File: src/rtl/alsu_cmd_issuer.sv
// Command issuer in front of the ALSU: buffers packed commands, drives the ALSU
// ports from registers (with optional repeat), and returns one tagged response per issue.
module alsu_cmd_issuer #(
  parameter int DEPTH    = 4,
  parameter int ALSU_LAT = 2,
  parameter int CNT_W    = 8
) (
  input  logic             clk,
  input  logic             reset_n,
  input  logic             in_valid,
  output logic             in_ready,
  input  logic [18:0]      in_cmd,
  output logic [2:0]       opcode,
  output logic [2:0]       A,
  output logic [2:0]       B,
  output logic             cin,
  output logic             serial_in,
  output logic             direction,
  output logic             red_op_A,
  output logic             red_op_B,
  output logic             bypass_A,
  output logic             bypass_B,
  input  logic [5:0]       alsu_out,
  output logic             rsp_valid,
  output logic [5:0]       rsp_data,
  output logic             rsp_err,
  output logic             busy,
  output logic [CNT_W-1:0] err_count,
  output logic             fsm_state
);
  // Handshake: a command transfers at the rising edge where in_valid and in_ready are
  // both high; in_ready comes straight from a register. Responses have no backpressure.

  localparam int PW = $clog2(DEPTH);

  typedef enum logic {IDLE = 1'b0, ISSUE = 1'b1} state_t;

  state_t             state, state_nx;
  logic [18:0]        mem [DEPTH];
  logic [PW:0]        wr_ptr, rd_ptr, wr_ptr_nx, rd_ptr_nx;
  logic               empty, full_nx, push, pop, load, nop;
  logic [18:0]        head;
  logic [15:0]        port_q;
  logic [2:0]         rpt_cnt;
  logic [ALSU_LAT:0]  pipe_v, pipe_e;

  function automatic logic cmd_err(input logic [15:0] c);
    logic invalid_red, invalid_op;
    invalid_red = (c[12] | c[13]) & (c[1] | c[2]);
    invalid_op  = c[2] & c[1];
    return invalid_red | invalid_op;
  endfunction

  assign push      = in_valid & in_ready;
  assign empty     = (wr_ptr == rd_ptr);
  assign head      = mem[rd_ptr[PW-1:0]];
  assign wr_ptr_nx = wr_ptr + {{PW{1'b0}}, push};
  assign rd_ptr_nx = rd_ptr + {{PW{1'b0}}, pop};
  assign full_nx   = (wr_ptr_nx[PW] != rd_ptr_nx[PW]) &&
                     (wr_ptr_nx[PW-1:0] == rd_ptr_nx[PW-1:0]);

  always_ff @(posedge clk) begin
    if (push) mem[wr_ptr[PW-1:0]] <= in_cmd;
  end

  always_ff @(posedge clk or negedge reset_n) begin
    if (!reset_n) begin
      wr_ptr   <= '0;
      rd_ptr   <= '0;
      in_ready <= 1'b0;
    end else begin
      wr_ptr   <= wr_ptr_nx;
      rd_ptr   <= rd_ptr_nx;
      in_ready <= !full_nx;
    end
  end

  always_ff @(posedge clk or negedge reset_n) begin
    if (!reset_n) state <= IDLE;
    else          state <= state_nx;
  end

  always_comb begin
    state_nx = state;
    pop      = 1'b0;
    load     = 1'b0;
    nop      = 1'b0;
    case (state)
      IDLE: begin
        if (!empty) begin
          load     = 1'b1;
          pop      = 1'b1;
          state_nx = ISSUE;
        end else begin
          nop = 1'b1;
        end
      end
      ISSUE: begin
        if (rpt_cnt != 3'd0) begin
          // repeat: ports hold, rpt_cnt steps down in the datapath
        end else if (!empty) begin
          load = 1'b1;
          pop  = 1'b1;
        end else begin
          nop      = 1'b1;
          state_nx = IDLE;
        end
      end
      default: state_nx = IDLE;
    endcase
  end

  // Issue registers; pipe stage 0 travels with the command currently on the ports.
  always_ff @(posedge clk or negedge reset_n) begin
    if (!reset_n) begin
      port_q    <= '0;
      rpt_cnt   <= '0;
      pipe_v[0] <= 1'b0;
      pipe_e[0] <= 1'b0;
    end else if (load) begin
      port_q    <= head[15:0];
      rpt_cnt   <= head[18:16];
      pipe_v[0] <= 1'b1;
      pipe_e[0] <= cmd_err(head[15:0]);
    end else if (nop) begin
      port_q    <= '0;
      rpt_cnt   <= '0;
      pipe_v[0] <= 1'b0;
      pipe_e[0] <= 1'b0;
    end else begin
      rpt_cnt   <= rpt_cnt - 3'd1;
    end
  end

  always_ff @(posedge clk or negedge reset_n) begin
    if (!reset_n) begin
      pipe_v[ALSU_LAT:1] <= '0;
      pipe_e[ALSU_LAT:1] <= '0;
      rsp_valid          <= 1'b0;
      rsp_err            <= 1'b0;
      rsp_data           <= '0;
      busy               <= 1'b0;
      err_count          <= '0;
    end else begin
      pipe_v[ALSU_LAT:1] <= pipe_v[ALSU_LAT-1:0];
      pipe_e[ALSU_LAT:1] <= pipe_e[ALSU_LAT-1:0];
      rsp_valid          <= pipe_v[ALSU_LAT];
      rsp_err            <= pipe_v[ALSU_LAT] & pipe_e[ALSU_LAT];
      rsp_data           <= pipe_v[ALSU_LAT] ? alsu_out : 6'd0;
      busy               <= !empty || (state == ISSUE) || (|pipe_v);
      if (rsp_valid && rsp_err && (err_count != {CNT_W{1'b1}}))
        err_count <= err_count + 1'b1;
    end
  end

  assign opcode    = port_q[2:0];
  assign A         = port_q[5:3];
  assign B         = port_q[8:6];
  assign cin       = port_q[9];
  assign serial_in = port_q[10];
  assign direction = port_q[11];
  assign red_op_A  = port_q[12];
  assign red_op_B  = port_q[13];
  assign bypass_A  = port_q[14];
  assign bypass_B  = port_q[15];
  assign fsm_state = (state == ISSUE);

endmodule

File: config.mk
export PLATFORM = asap7
export DESIGN_NAME = alsu_cmd_issuer
export DESIGN_NICKNAME = d
export VERILOG_FILES = /design/src/rtl/alsu_cmd_issuer.sv
export SDC_FILE = /design/constraint.sdc
export NUM_CORES = 1
export LEC_CHECK = 0
export ABC_AREA = 1
export BUFFER_PORTS_ARGS = -buffer_cell BUFx4_ASAP7_75t_R
export CELL_PAD_IN_SITES_DETAIL_PLACEMENT = 1
export CELL_PAD_IN_SITES_GLOBAL_PLACEMENT = 2
export CORE_MARGIN = 0.75
export CORE_UTILIZATION = 30
export CORNER = WC
export CTS_BUF_LIST = BUFx16f_ASAP7_75t_R
export DETAILED_ROUTE_END_ITERATION = 12
export GPL_ROUTABILITY_DRIVEN = 0
export PLACE_DENSITY = 0.67
export SLEW_MARGIN = 10
export SYNTH_ARGS = -nofsm -noshare
export SYNTH_HDL_FRONTEND = slang
export SYNTH_SLANG_ARGS = --single-unit
File: constraint.sdc
# times in ps, capacitances in fF
create_clock -name clk -period 390 [get_ports clk]
set_input_delay 19.5 -clock clk [delete_from_list [all_inputs] [get_ports clk]]
set_output_delay 19.5 -clock clk [all_outputs]
set_load 2 [all_outputs]
# == After elaboration in Yosys (flattened, before gate mapping) ==
# Memory sizes are Yosys's and may differ from the RTL's.
# Index checks and enable logic that the tools add are counted.
# classes
muxes,18
n_div,0
order_cmp,0
shifts,0
multipliers,0
n_reduce_logical,10
bitwise_logic,8
addsub,4
n_eq_ne,4
# op_table
cell,n
$mux W16,2
$mux W1,10
$add A8 B1 Y8 const B,1
$ne A8 B8 Y1 const B,1
$add A3 B1 Y3,2
$mux W3,2
$mux W6,1
$pmux W1 S2,3
$and A1 B1 Y1,4
$eq A3 B3 Y1,1
$logic_and A1 B1 Y1,3
$or A1 B1 Y1,3
$reduce_bool A3 Y1,1
$reduce_or A3 Y1,1
$sub A3 B1 Y3 const B,1
$eq A2 B2 Y1,1
$logic_not A1 Y1,2
$logic_or A1 B1 Y1,2
$reduce_bool A2 Y1,1
$ne A1 B1 Y1,1
$not A1 Y1,1
# totals
latch_bits,0
memories,1
elab_cells,60
romBits,0
out_inout_bits,35
reg_bits,50
ramBits,76
# memory_table
memory,words,width,read_ports,rd_ports_with_merged_regs,write_ports,line_no,rtl
mem,4,19,1,0,1,39,logic [18:0] mem [DEPTH];

# == Logic depth before layout (Yosys ltp) ==
# Gate-level depths: netlist of run 1.
# logic_depth
depth_word,8
depth_mapped,9
mapped_depth_nobuf,9

# == Least setup slack after synthesis of run 1 ==
# OpenSTA, ideal clock, no wires.
# synth_path
kind,register to register
start,register rpt_cnt[0]
end,register in_ready
required_time_ps,354.4
arrival_ps,392.2
path_stages_with_launch,9
setup_time_ps,35.6
path_buffers,0
path_slack_ps,-37.8
path_cell_list,DFFASRHQNx1 > AND2x4 > AOI21x1 > AOI21x1 > NAND3x1 > NOR2x1 > OAI21x1 > NAND2x2 > NAND2x2
# synth_via
elab_chain_cells,7
word_cells_on_any_way,8
cone_classes,1 x add/sub; 2 x eq/ne; 2 x mux; 3 x reduce/logical
# synth_rtl
element,line_no,rtl
start: declaration,44,logic [2:0] rpt_cnt;
start signal: assignment,122,rpt_cnt <= head[18:16];
start signal: assignment,131,rpt_cnt <= rpt_cnt - 3'd1;
$reduce_bool A3 Y1 *,99,if (rpt_cnt != 3'd0) begin
$mux W1 *,99,
$pmux W1 S2 *,88,case (state)
$add A3 B1 Y3 *,58,"assign rd_ptr_nx = rd_ptr + {{PW{1'b0}}, pop};"
$eq A2 B2 Y1 or $ne A1 B1 Y1 (tied branches),"60, 59",
$logic_and A1 B1 Y1 *,59,assign full_nx = (wr_ptr_nx[PW] != rd_ptr_nx[PW]) &&
$logic_not A1 Y1 *,74,in_ready <= !full_nx;
end signal: assignment,74,
end: declaration,11,"output logic in_ready,"
# Mark *: on every way between the ends. The rest lies on a longest branch, timed or not.
# A chain may end at the register's enable or synchronous reset.

# == Worst setup path in the final report of run 1 ==
# layout_path
start,register rd_ptr[0]
end,register in_ready
# layout_via
elab_chain_cells,8
word_cells_on_any_way,9
cone_classes,1 x add/sub; 3 x eq/ne; 3 x mux; 2 x reduce/logical
# layout_rtl
element,line_no,rtl
start: declaration,40,"logic [PW:0] wr_ptr, rd_ptr, wr_ptr_nx, rd_ptr_nx;"
start signal: assignment,73,rd_ptr <= rd_ptr_nx;
$eq A3 B3 Y1,55,assign empty = (wr_ptr == rd_ptr);
$mux W1,"90, 101",
$mux W1,99,
$pmux W1 S2,88,
$add A3 B1 Y3 *,58,
$eq A2 B2 Y1 or $ne A1 B1 Y1 (tied branches),"60, 59",
$logic_and A1 B1 Y1 *,59,
$logic_not A1 Y1 *,74,
# Marks and branches as above.

==> flow_metrics.tcl, run 1 <==
set metrics [dict create \
    crit_type "flop to flop" \
    cap_viol_max_count 0 \
    via_per_inst 5.959 \
    power_w 0.001888 \
    instances_no_fill 942 \
    port_buffers 62 \
    fp-row-count 61 \
    grt_max_degree 51 \
    worstMarginPinSlew_ps 193.7 \
    grtUsagem2_pct 14.89 \
    cts_sinks 126 \
    outcome "finished, violations left" \
    synth_area_per_cell_sq_um 0.1301 \
    arrival_ps 456 \
    rrSetupSlack_ps -21 \
    top_usage_layer "M2" \
    cts_buffer_depth 2 \
    period_needed_ps 410.7 \
    dieArea_sq_um 326.5 \
    num-fill-cells 1643 \
    vias 5613 \
    synth-compound-area-share_pct 22.87 \
    num_io_pins 63 \
    grt_pass1_vias 5570 \
    first_iter_violations 104 \
    finalWorstSetupSlack_ps -20.65 \
    grtUsageTotal_pct 6.673 \
    leakagePower_nw 1187 \
    grt_first_pass_wirelength_um 2759 \
    synthesis.area_sq_um 82.36 \
    die_w_um 18.07 \
    syn_to_final_growth_pct 29.26 \
    synth_top_area_share_pct 26.91 \
    netlist.top_cell.by_area "DFFHQNx1" \
    core_area_sq_um 272.2 \
    synth_area_leaders "DFFHQNx1 27%, DFFASRHQNx1 23%, AO21x1 13%" \
    hold_path_class "input pin to async pin" \
    hpwl_um 1167 \
    report.final.slew_viol_count 0 \
    layout-drive-gt1-share_pct 30.37 \
    dp_cells 867 \
    grt_use_m3_pct 13.97 \
    fin_crit_sh_pct 105.3 \
    synthCells 633 \
    drc 0 \
    setup_viol 9 \
    cts_tree "built" \
    numCtsBuffers 17 \
    holdWs_ps 2.873 \
    ir_drop_mv 6.746 \
    synth_xor_area_share_pct 1.947 \
    ant_nets 0 \
    synth-simple-area-share_pct 14.57 \
    fp.dieH_um 18.07 \
    yosys_register_bits 126 \
    startpoint_type "flop" \
    violations "negative setup slack" \
    end_kind "flop" \
    post-route-util_pct 39.12 \
    fin_nets 835 \
    grt_use_m4_pct 1.631 \
    finalHoldViolations 0 \
    clock_skew_ps 7.454 \
    synth-adder-area-share_pct 0 \
    clk_latency_ps 82 \
    max_freq_mhz 2435 \
    yosysSeqAreaShare_pct 49.92 \
    crit_required_ps 435 \
    multi_input_comb_area_sq_um 32.69 \
    gr-total-overflow 0 \
    p_per_area_mw_per_mm2 17740 \
    r2r_start "rd_ptr[0]" \
    antenna_cells 0 \
    rsz0062_at_grt "yes" \
    cts_root_buffer "BUFx16f" \
    synth_comb_area_leader "compound AO/OA/AOI/OAI gates" \
    reg2regPathDepth 8 \
    yosysWarningCount 1 \
    initial_utilization_pct 30.26 \
    r2r-end "in_ready" \
    clk_pin_slew_worst_paths_ps 16 \
    area.sequential_sq_um 41.12 \
    drt-total-wl_um 1774 \
    drtPass1Iterations 3 \
    cts.htree.levels 4 \
    avgRoutedWirePerCell_um 1.883 \
    relSlewSlack_pct 39.46 \
    synth.distinct_cells 28 \
    critical_path.max_fanout 6 \
]
worst max-delay path by stage:
stage               start  endpoint  depth (start not counted)
3_5_place_dp    rd_ptr[1]  in_ready                          8
6_report        rd_ptr[0]  in_ready                          8
3_3_place_gp    rd_ptr[1]  in_ready                          8
2_1_floorplan  rpt_cnt[0]  in_ready                          8
5_1_grt        rpt_cnt[1]  in_ready                         10
4_1_cts         rd_ptr[1]  in_ready                          8
synthesized netlist by cell type:
cell,number
XNOR2x2,3
OAI22x1,5
OA21x2,32
DFFASRHQNx1,50
INVx2,1
OAI21x1,7
AND2x4,1
XOR2x2,7
NAND2x2,2
AND2x2,12
OR5x1,1
NOR2x2,1
INVx1,123
DFFHQNx1,76
OR4x1,3
TIEHIx1,1
AO32x1,14
NAND3x1,2
AND3x1,2
AOI22x1,1
INVx5,1
BUFx2,43
BUFx3,1
OA22x2,1
AOI21x1,10
NOR2x1,64
AO21x1,125
NAND2x1,44
report_power, final:
group	leakage (nW)	internal, W	switching [W]	total (W)
registers	353	0.000540	0.0000631	0.000603
clock network	151	0.000280	0.000142	0.000422
logic	682	0.000440	0.000422	0.000863
state kept, by name, summed over array words and instances (netlist names), 3 cells and up:
register   cells
err_count      8
mem           76
pipe_e         3
pipe_v         3
port_q        16
rd_ptr         3
rpt_cnt        3
rsp_data       6
wr_ptr         3
layout by cell type (no fill, tap or decap), types with 2 or more instances in the layout:
| master | instances |
|---|---|
| NAND2x1 | 43 |
| AO21x1 | 125 |
| AND3x1 | 2 |
| AND2x2 | 12 |
| BUFx4 | 63 |
| NAND2x2 | 3 |
| BUFx2 | 60 |
| BUFx6f | 10 |
| OR4x1 | 3 |
| INVx5 | 2 |
| AOI21x1 | 10 |
| INVx3 | 5 |
| DFFHQNx1 | 76 |
| BUFx16f | 20 |
| INVx1 | 120 |
| TIEHIx1 | 50 |
| DFFASRHQNx1 | 50 |
| BUFx3 | 13 |
| OAI21x1 | 7 |
| XOR2x2 | 7 |
| OA21x2 | 32 |
| AO32x1 | 14 |
| BUFx4f | 2 |
| OAI22x1 | 5 |
| XNOR2x2 | 3 |
| NOR2x1 | 63 |
| INVx2 | 10 |
| NOR2x2 | 2 |
what timing repair did:
action | in CTS | in global routing
hold endpoints to repair | 87 | 0
resized for setup | 8 | 23
hold buffers | 23 | 0
setup buffers | 6 | 13
cloned | 0 | 4
setup endpoints to repair | 20 | 58
pin swaps | 4 | 22
logic make-up after synthesis:
kind of cell	count (synthesis)
AOI/OAI and AO/OA	195
buffers and inverters	169
and+or+nand+nor	132
DFF	126
xor gates and xnor gates	10
other	1
critical path, stage by stage (launching register included):
cell and delay (ps):
DFFASRHQNx1 104, XOR2x2 65, NOR2x1 20, AOI21x1 57
BUFx3 47, AOI21x1 15, OAI21x1 23, AOI21x1 23
NAND2x2 17
layer usage:
layer  wire, um  part of all wire (%)  vias to the layer above
M1            -                     -                     2280
M2          769                    43                     3132
M3          897                    51                      153
M4           65                   3.7                       48
M5           41                   2.3                        0
M6            0                     0                        0
M7            0                     0                        -
final cells by class:
cell class                      count  area share, %
Multi-Input combinational cell    337          30.70
Inverter                          125          5.300
Clock inverter                     12         0.7121
Tie cell                           50          2.054
Timing Repair Buffer              150          13.24
Tap cell                          122          3.342
Sequential cell                   126          38.62
Clock buffer                       20          6.026
per-stage QoR:
stage	TNS, ps	area, sq um	setup slack, ps
finish	-67.87	106.5	-20.65
global route	-209.3	106.5	-31.87
CTS	-241.1	104.7	-24.31
detailed placement	-370.0	95.15	-29.67
global placement	-167.7	95.15	-17.51
floorplan	-343.2	84.65	-37.82
Note: power is estimated with default switching activity, not from simulation.
==> run 2: changes to the inputs <==
- CORE_UTILIZATION: 30 -> 35
- PLACE_DENSITY: 0.67 -> 0.76
==> flow_metrics.tcl, run 2 (synthesis results as in run 1) <==
set metrics [dict create \
    outcome "finished, violations left" \
    violations "negative setup slack" \
    multi_input_comb_area_sq_um 32.82 \
    wl_m3_um 908 \
    cts_buffer_depth 2 \
    clk_latency_ps 82 \
    first_iter_violations 150 \
    port_buffers 62 \
    grt_pass1_vias 5653 \
    critPathTopFamily "flip-flops" \
    dp_slack_ps -27.02 \
    arrival_ps 458 \
    cts_tree "built" \
    drtPass1Iterations 2 \
    area.sequential_sq_um 41.12 \
    num-fill-cells 1497 \
    grt_max_degree 51 \
    crit_required_ps 440 \
    fp-row-count 56 \
    final_cell_mix "125 x AO21x1, 120 x INVx1, 76 x DFFHQNx1" \
    worstMarginPinSlew_ps 193.5 \
    fin_nets 836 \
    max_freq_mhz 2455 \
    ir_drop_mv 5.349 \
    path_cells "XOR2x2, BUFx2, OAI21x1, NOR2x2, NOR2x1, OAI21x1, AOI21x1, NAND2x2" \
    startpoint_type "flop" \
    avgRoutedWirePerCell_um 1.889 \
    cp_slowest_cell "DFFASRHQNx1" \
    grtUsageTotal_pct 7.551 \
    hold_path_class "input pin to async pin" \
    rsz0062_at_grt "yes" \
    period_needed_ps 407.4 \
    vias 5781 \
    antenna_cells 0 \
    fin_crit_sh_pct 104.5 \
    final_common_cell "AO21x1" \
    post-route-util_pct 45.80 \
    cts.htree.levels 4 \
    syn_to_final_growth_pct 28.48 \
    layout-drive-gt1-share_pct 31.06 \
    wl_m4_um 95 \
    drt-total-wl_um 1762 \
    core_area_sq_um 231.1 \
    crit_type "flop to flop" \
    fp.dieH_um 16.84 \
    holdWs_ps 4.238 \
    cap_viol_max_count 0 \
    end_kind "flop" \
    drc 0 \
    path_common_cell "OAI21x1" \
    clock_skew_ps 7.731 \
    setup_viol 11 \
    wl_m2_um 722 \
    critical_path.max_fanout 4 \
    hpwl_um 1189 \
    num_io_pins 63 \
    ant_nets 0 \
    clk_pin_slew_worst_paths_ps 16 \
    numCtsBuffers 17 \
    via_per_inst 6.196 \
    dieArea_sq_um 283.6 \
    report.final.slew_viol_count 0 \
    largest_reg_flops 76 \
    crit_buf_inv 1 \
    cts_sinks 126 \
    finalHoldViolations 0 \
    cpPeakStageDelay_ps 111 \
    leakagePower_nw 1175 \
    cts_root_buffer "BUFx16f" \
    gr-total-overflow 0 \
    p_per_area_mw_per_mm2 17590 \
    grt_first_pass_wirelength_um 2747 \
    relSlewSlack_pct 39.53 \
    finalWorstSetupSlack_ps -17.39 \
    die_w_um 16.84 \
    initial_utilization_pct 35.64 \
]
## run 2: cell count changes in the layout (fill, tap and decap cells not counted), moves of 4 or more
| cell | delta |
|---|---|
| BUFx3 | -4 |
| INVx2 | +5 |
| NAND2x1 | -4 |
| NAND2x2 | +4 |
## run 2: power breakdown
group          internal [W]  leakage, nW  switching, W
combinational      0.000440          685      0.000426
sequential         0.000540          353     0.0000653
clock              0.000253          137      0.000137
total               0.00123         1170      0.000628
## run 2: worst paths after layout
kind,depth (start not counted),slack [ps],from,to
max in group asynchronous,2,333,reset_n,port_q[11]
worst max-delay path,8,-17,rd_ptr[0],in_ready
worst min-delay path,2,4,reset_n,err_count[7]
worst max register to register,8,-17,rd_ptr[0],in_ready
min in group clk,3,8,alsu_out[5],rsp_data[5]
worst min register to register,1,69,pipe_e[1],pipe_e[2]
## run 2: repair_timing
item | CTS | global route
hold buffers | 23 | 0
gates cloned | 0 | 6
endpoints found under the hold margin | 87 | 0
setup endpoints to repair | 31 | 77
pin swaps | 7 | 6
resized for setup | 13 | 25
setup buffers | 4 | 5
## run 2: through the flow
step	TNS, ps	std cells	power [W]	cell area (sq um)
after floorplan	-343.2	682	0.001260	84.65
after global placement	-204.2	863	0.001417	95.28
after detailed placement	-425.8	863	0.001431	95.28
after CTS	-26.63	922	0.001844	104.1
final	-36.81	933	0.001862	105.8
after global routing	-307.1	933	0.001935	105.8
## run 2: layout make-up
class	instances	share of cell area (%)
clock buffers	18	5.456
well taps	112	3.086
flip-flops and latches	126	38.85
clock inverters	14	0.7578
multi-input cells	337	31.01
inverters	125	5.373
repair buffers	151	13.39
tie cells	50	2.067
## run 2: layer usage
metal | up-vias | track usage, % | part of all wire (%)
M7 | - | 0 | 0
M6 | 0 | 0 | 0
M5 | 0 | 1.977 | 2.0
M4 | 46 | 1.987 | 5.4
M3 | 213 | 15.76 | 52
M2 | 3239 | 16.98 | 41
M1 | 2283 | - | -
==> run 3: changes to the inputs <==
- CELL_PAD_IN_SITES_DETAIL_PLACEMENT: 1 -> default
- CELL_PAD_IN_SITES_GLOBAL_PLACEMENT: 2 -> default
- CORE_UTILIZATION: 35 -> 48
- PLACE_DENSITY: 0.76 -> 0.7
==> flow_metrics.tcl, run 3 (synthesis results as in run 1) <==
set metrics [dict create \
    first_iter_violations 56 \
    port_buffers 62 \
    critPathTopFamily "compound AO/OA/AOI/OAI gates" \
    fin_nets 836 \
    hpwl_um 1035 \
    post-route-util_pct 62.48 \
    cp_slowest_cell "DFFASRHQNx1" \
    end_kind "flop" \
    relSlewSlack_pct 41.15 \
    clk_pin_slew_worst_paths_ps 15 \
    switching_share_pct 33.37 \
    leakagePower_nw 1177 \
    cts.htree.levels 4 \
    switching_power_w 0.0006270 \
    cts_root_buffer "BUFx16f" \
    cts_buffer_depth 2 \
    final_common_cell "AO21x1" \
    clock_skew_ps 6.979 \
    num_io_pins 63 \
    violations "negative setup slack" \
    outcome "finished, violations left" \
    core_area_sq_um 169.4 \
    cpPeakStageDelay_ps 111 \
    power.internal_w 0.001251 \
    ant_nets 0 \
    rrSetupSlack_ps -14 \
    via_per_inst 6.181 \
    vias 5668 \
    crit_buf_inv 1 \
    p_per_area_mw_per_mm2 17760 \
    critical_path.max_fanout 5 \
    path_common_cell "AOI21x1" \
    dieArea_sq_um 213.1 \
    die_w_um 14.60 \
    setup_viol 2 \
    max_freq_mhz 2477 \
    numCtsBuffers 17 \
    path_cells "XOR2x2, NOR2x1, AOI21x1, BUFx3, AOI21x1, OAI21x1, AOI21x1, NAND2x2" \
    largest_reg_flops 76 \
    pwr-share-comb_pct 45.8 \
    hold_path_class "input pin to async pin" \
    drc 0 \
    fp.dieH_um 14.60 \
    cts_tree "built" \
    startpoint "rd_ptr[1]" \
    instances_no_fill 917 \
    avgRoutedWirePerCell_um 1.661 \
    dp_cells 853 \
    r2r_start "rd_ptr[1]" \
    syn_to_final_growth_pct 28.48 \
    period_needed_ps 403.7 \
    arrival_ps 449 \
    grt_pass1_vias 5401 \
    ir_drop_mv 5.094 \
    p_seq_share_pct 32.2 \
    worstMarginPinSlew_ps 188.3 \
    crit_type "flop to flop" \
    antenna_cells 0 \
    layout-drive-gt1-share_pct 31.06 \
    drt-total-wl_um 1523 \
    grtUsageTotal_pct 9.111 \
    fin_crit_sh_pct 103.5 \
    fp-row-count 48 \
    final_cell_mix "125 x AO21x1, 120 x INVx1, 76 x DFFHQNx1" \
    rsz0062_at_grt "yes" \
    cts_sinks 126 \
    gr-total-overflow 0 \
    num-fill-cells 858 \
    grt_max_degree 51 \
    clk_latency_ps 81 \
    finalHoldViolations 0 \
    cap_viol_max_count 0 \
    p_clk_share_pct 22.0 \
    startpoint_type "flop" \
    report.final.slew_viol_count 0 \
    finalWorstSetupSlack_ps -13.70 \
    grt_first_pass_wirelength_um 2497 \
    crit_required_ps 435 \
    drtPass1Iterations 3 \
    initial_utilization_pct 48.63 \
]
[run 3: area by class of cell]
class	instances	area [sq um]	share of cell area [%]
clock buffer	19	6.094	5.759
clock inverter	13	1.196	1.130
inverter	125	5.657	5.346
multi-input combinational	337	32.91	31.10
sequential	126	41.12	38.85
tap	96	2.799	2.645
tie	50	2.187	2.067
timing repair buffer	151	13.87	13.10
[run 3: power groups by stage]
stage,logic [W],clock network (W),registers [W]
floorplan,0.000651,0,0.000609
global placement,0.000805,0,0.000608
finish,0.000861,0.000413,0.000605
detailed placement,0.000815,0,0.000610
global route,0.000903,0.000428,0.000613
CTS,0.000844,0.000417,0.000604
[run 3: per-layer routing]
metal  track usage [%]  up-vias  wire length [um]  share of wire (%)
M7                   0        -                 0                  0
M6                   0        0                 0                  0
M5               2.254        0                32                2.1
M4               2.798       39               141                9.3
M3               18.87      289               767                 50
M2               20.42     3057               582                 38
M1                   -     2283                 -                  -
[run 3: stage by stage]
step                      TNS [ps]  worst slack, ps  area (sq um)  hold WS, ps  power (W)
after global placement      -181.7           -17.50         95.21        66.62   0.001414
after detailed placement    -483.9           -22.49         95.21        66.95   0.001425
after global routing        -58.16           -22.90         105.8        4.010   0.001944
after CTS                   -21.91           -21.73         105.0        2.499   0.001865
final                       -15.82           -13.70         105.8       0.2492   0.001879
after floorplan             -343.2           -37.82         84.65       -8.748   0.001260
[run 3: final timing paths]
path / end / cells after the start
setup / recovery: in_ready / 8
hold / removal: err_count[2] / 2
setup reg to reg: in_ready / 8
hold reg to reg: pipe_v[2] / 1
max in group asynchronous: port_q[9] / 2
min in group clk: rsp_data[2] / 3
[run 3: worst register-to-register path: stages, from the launching register on]
cell and delay [ps]:
DFFASRHQNx1 111, XOR2x2 63, NOR2x1 16, AOI21x1 40
BUFx3 45, AOI21x1 18, OAI21x1 29, AOI21x1 27
NAND2x2 18
[run 3: what timing repair did]
item                                    CTS  global route
setup buffers                             4             3
pin swaps                                 6            10
endpoints found under the hold margin    87             0
resized for setup                        15            17
hold buffers                             23             0
cloned                                    2             0
endpoints found under the setup margin   46            55
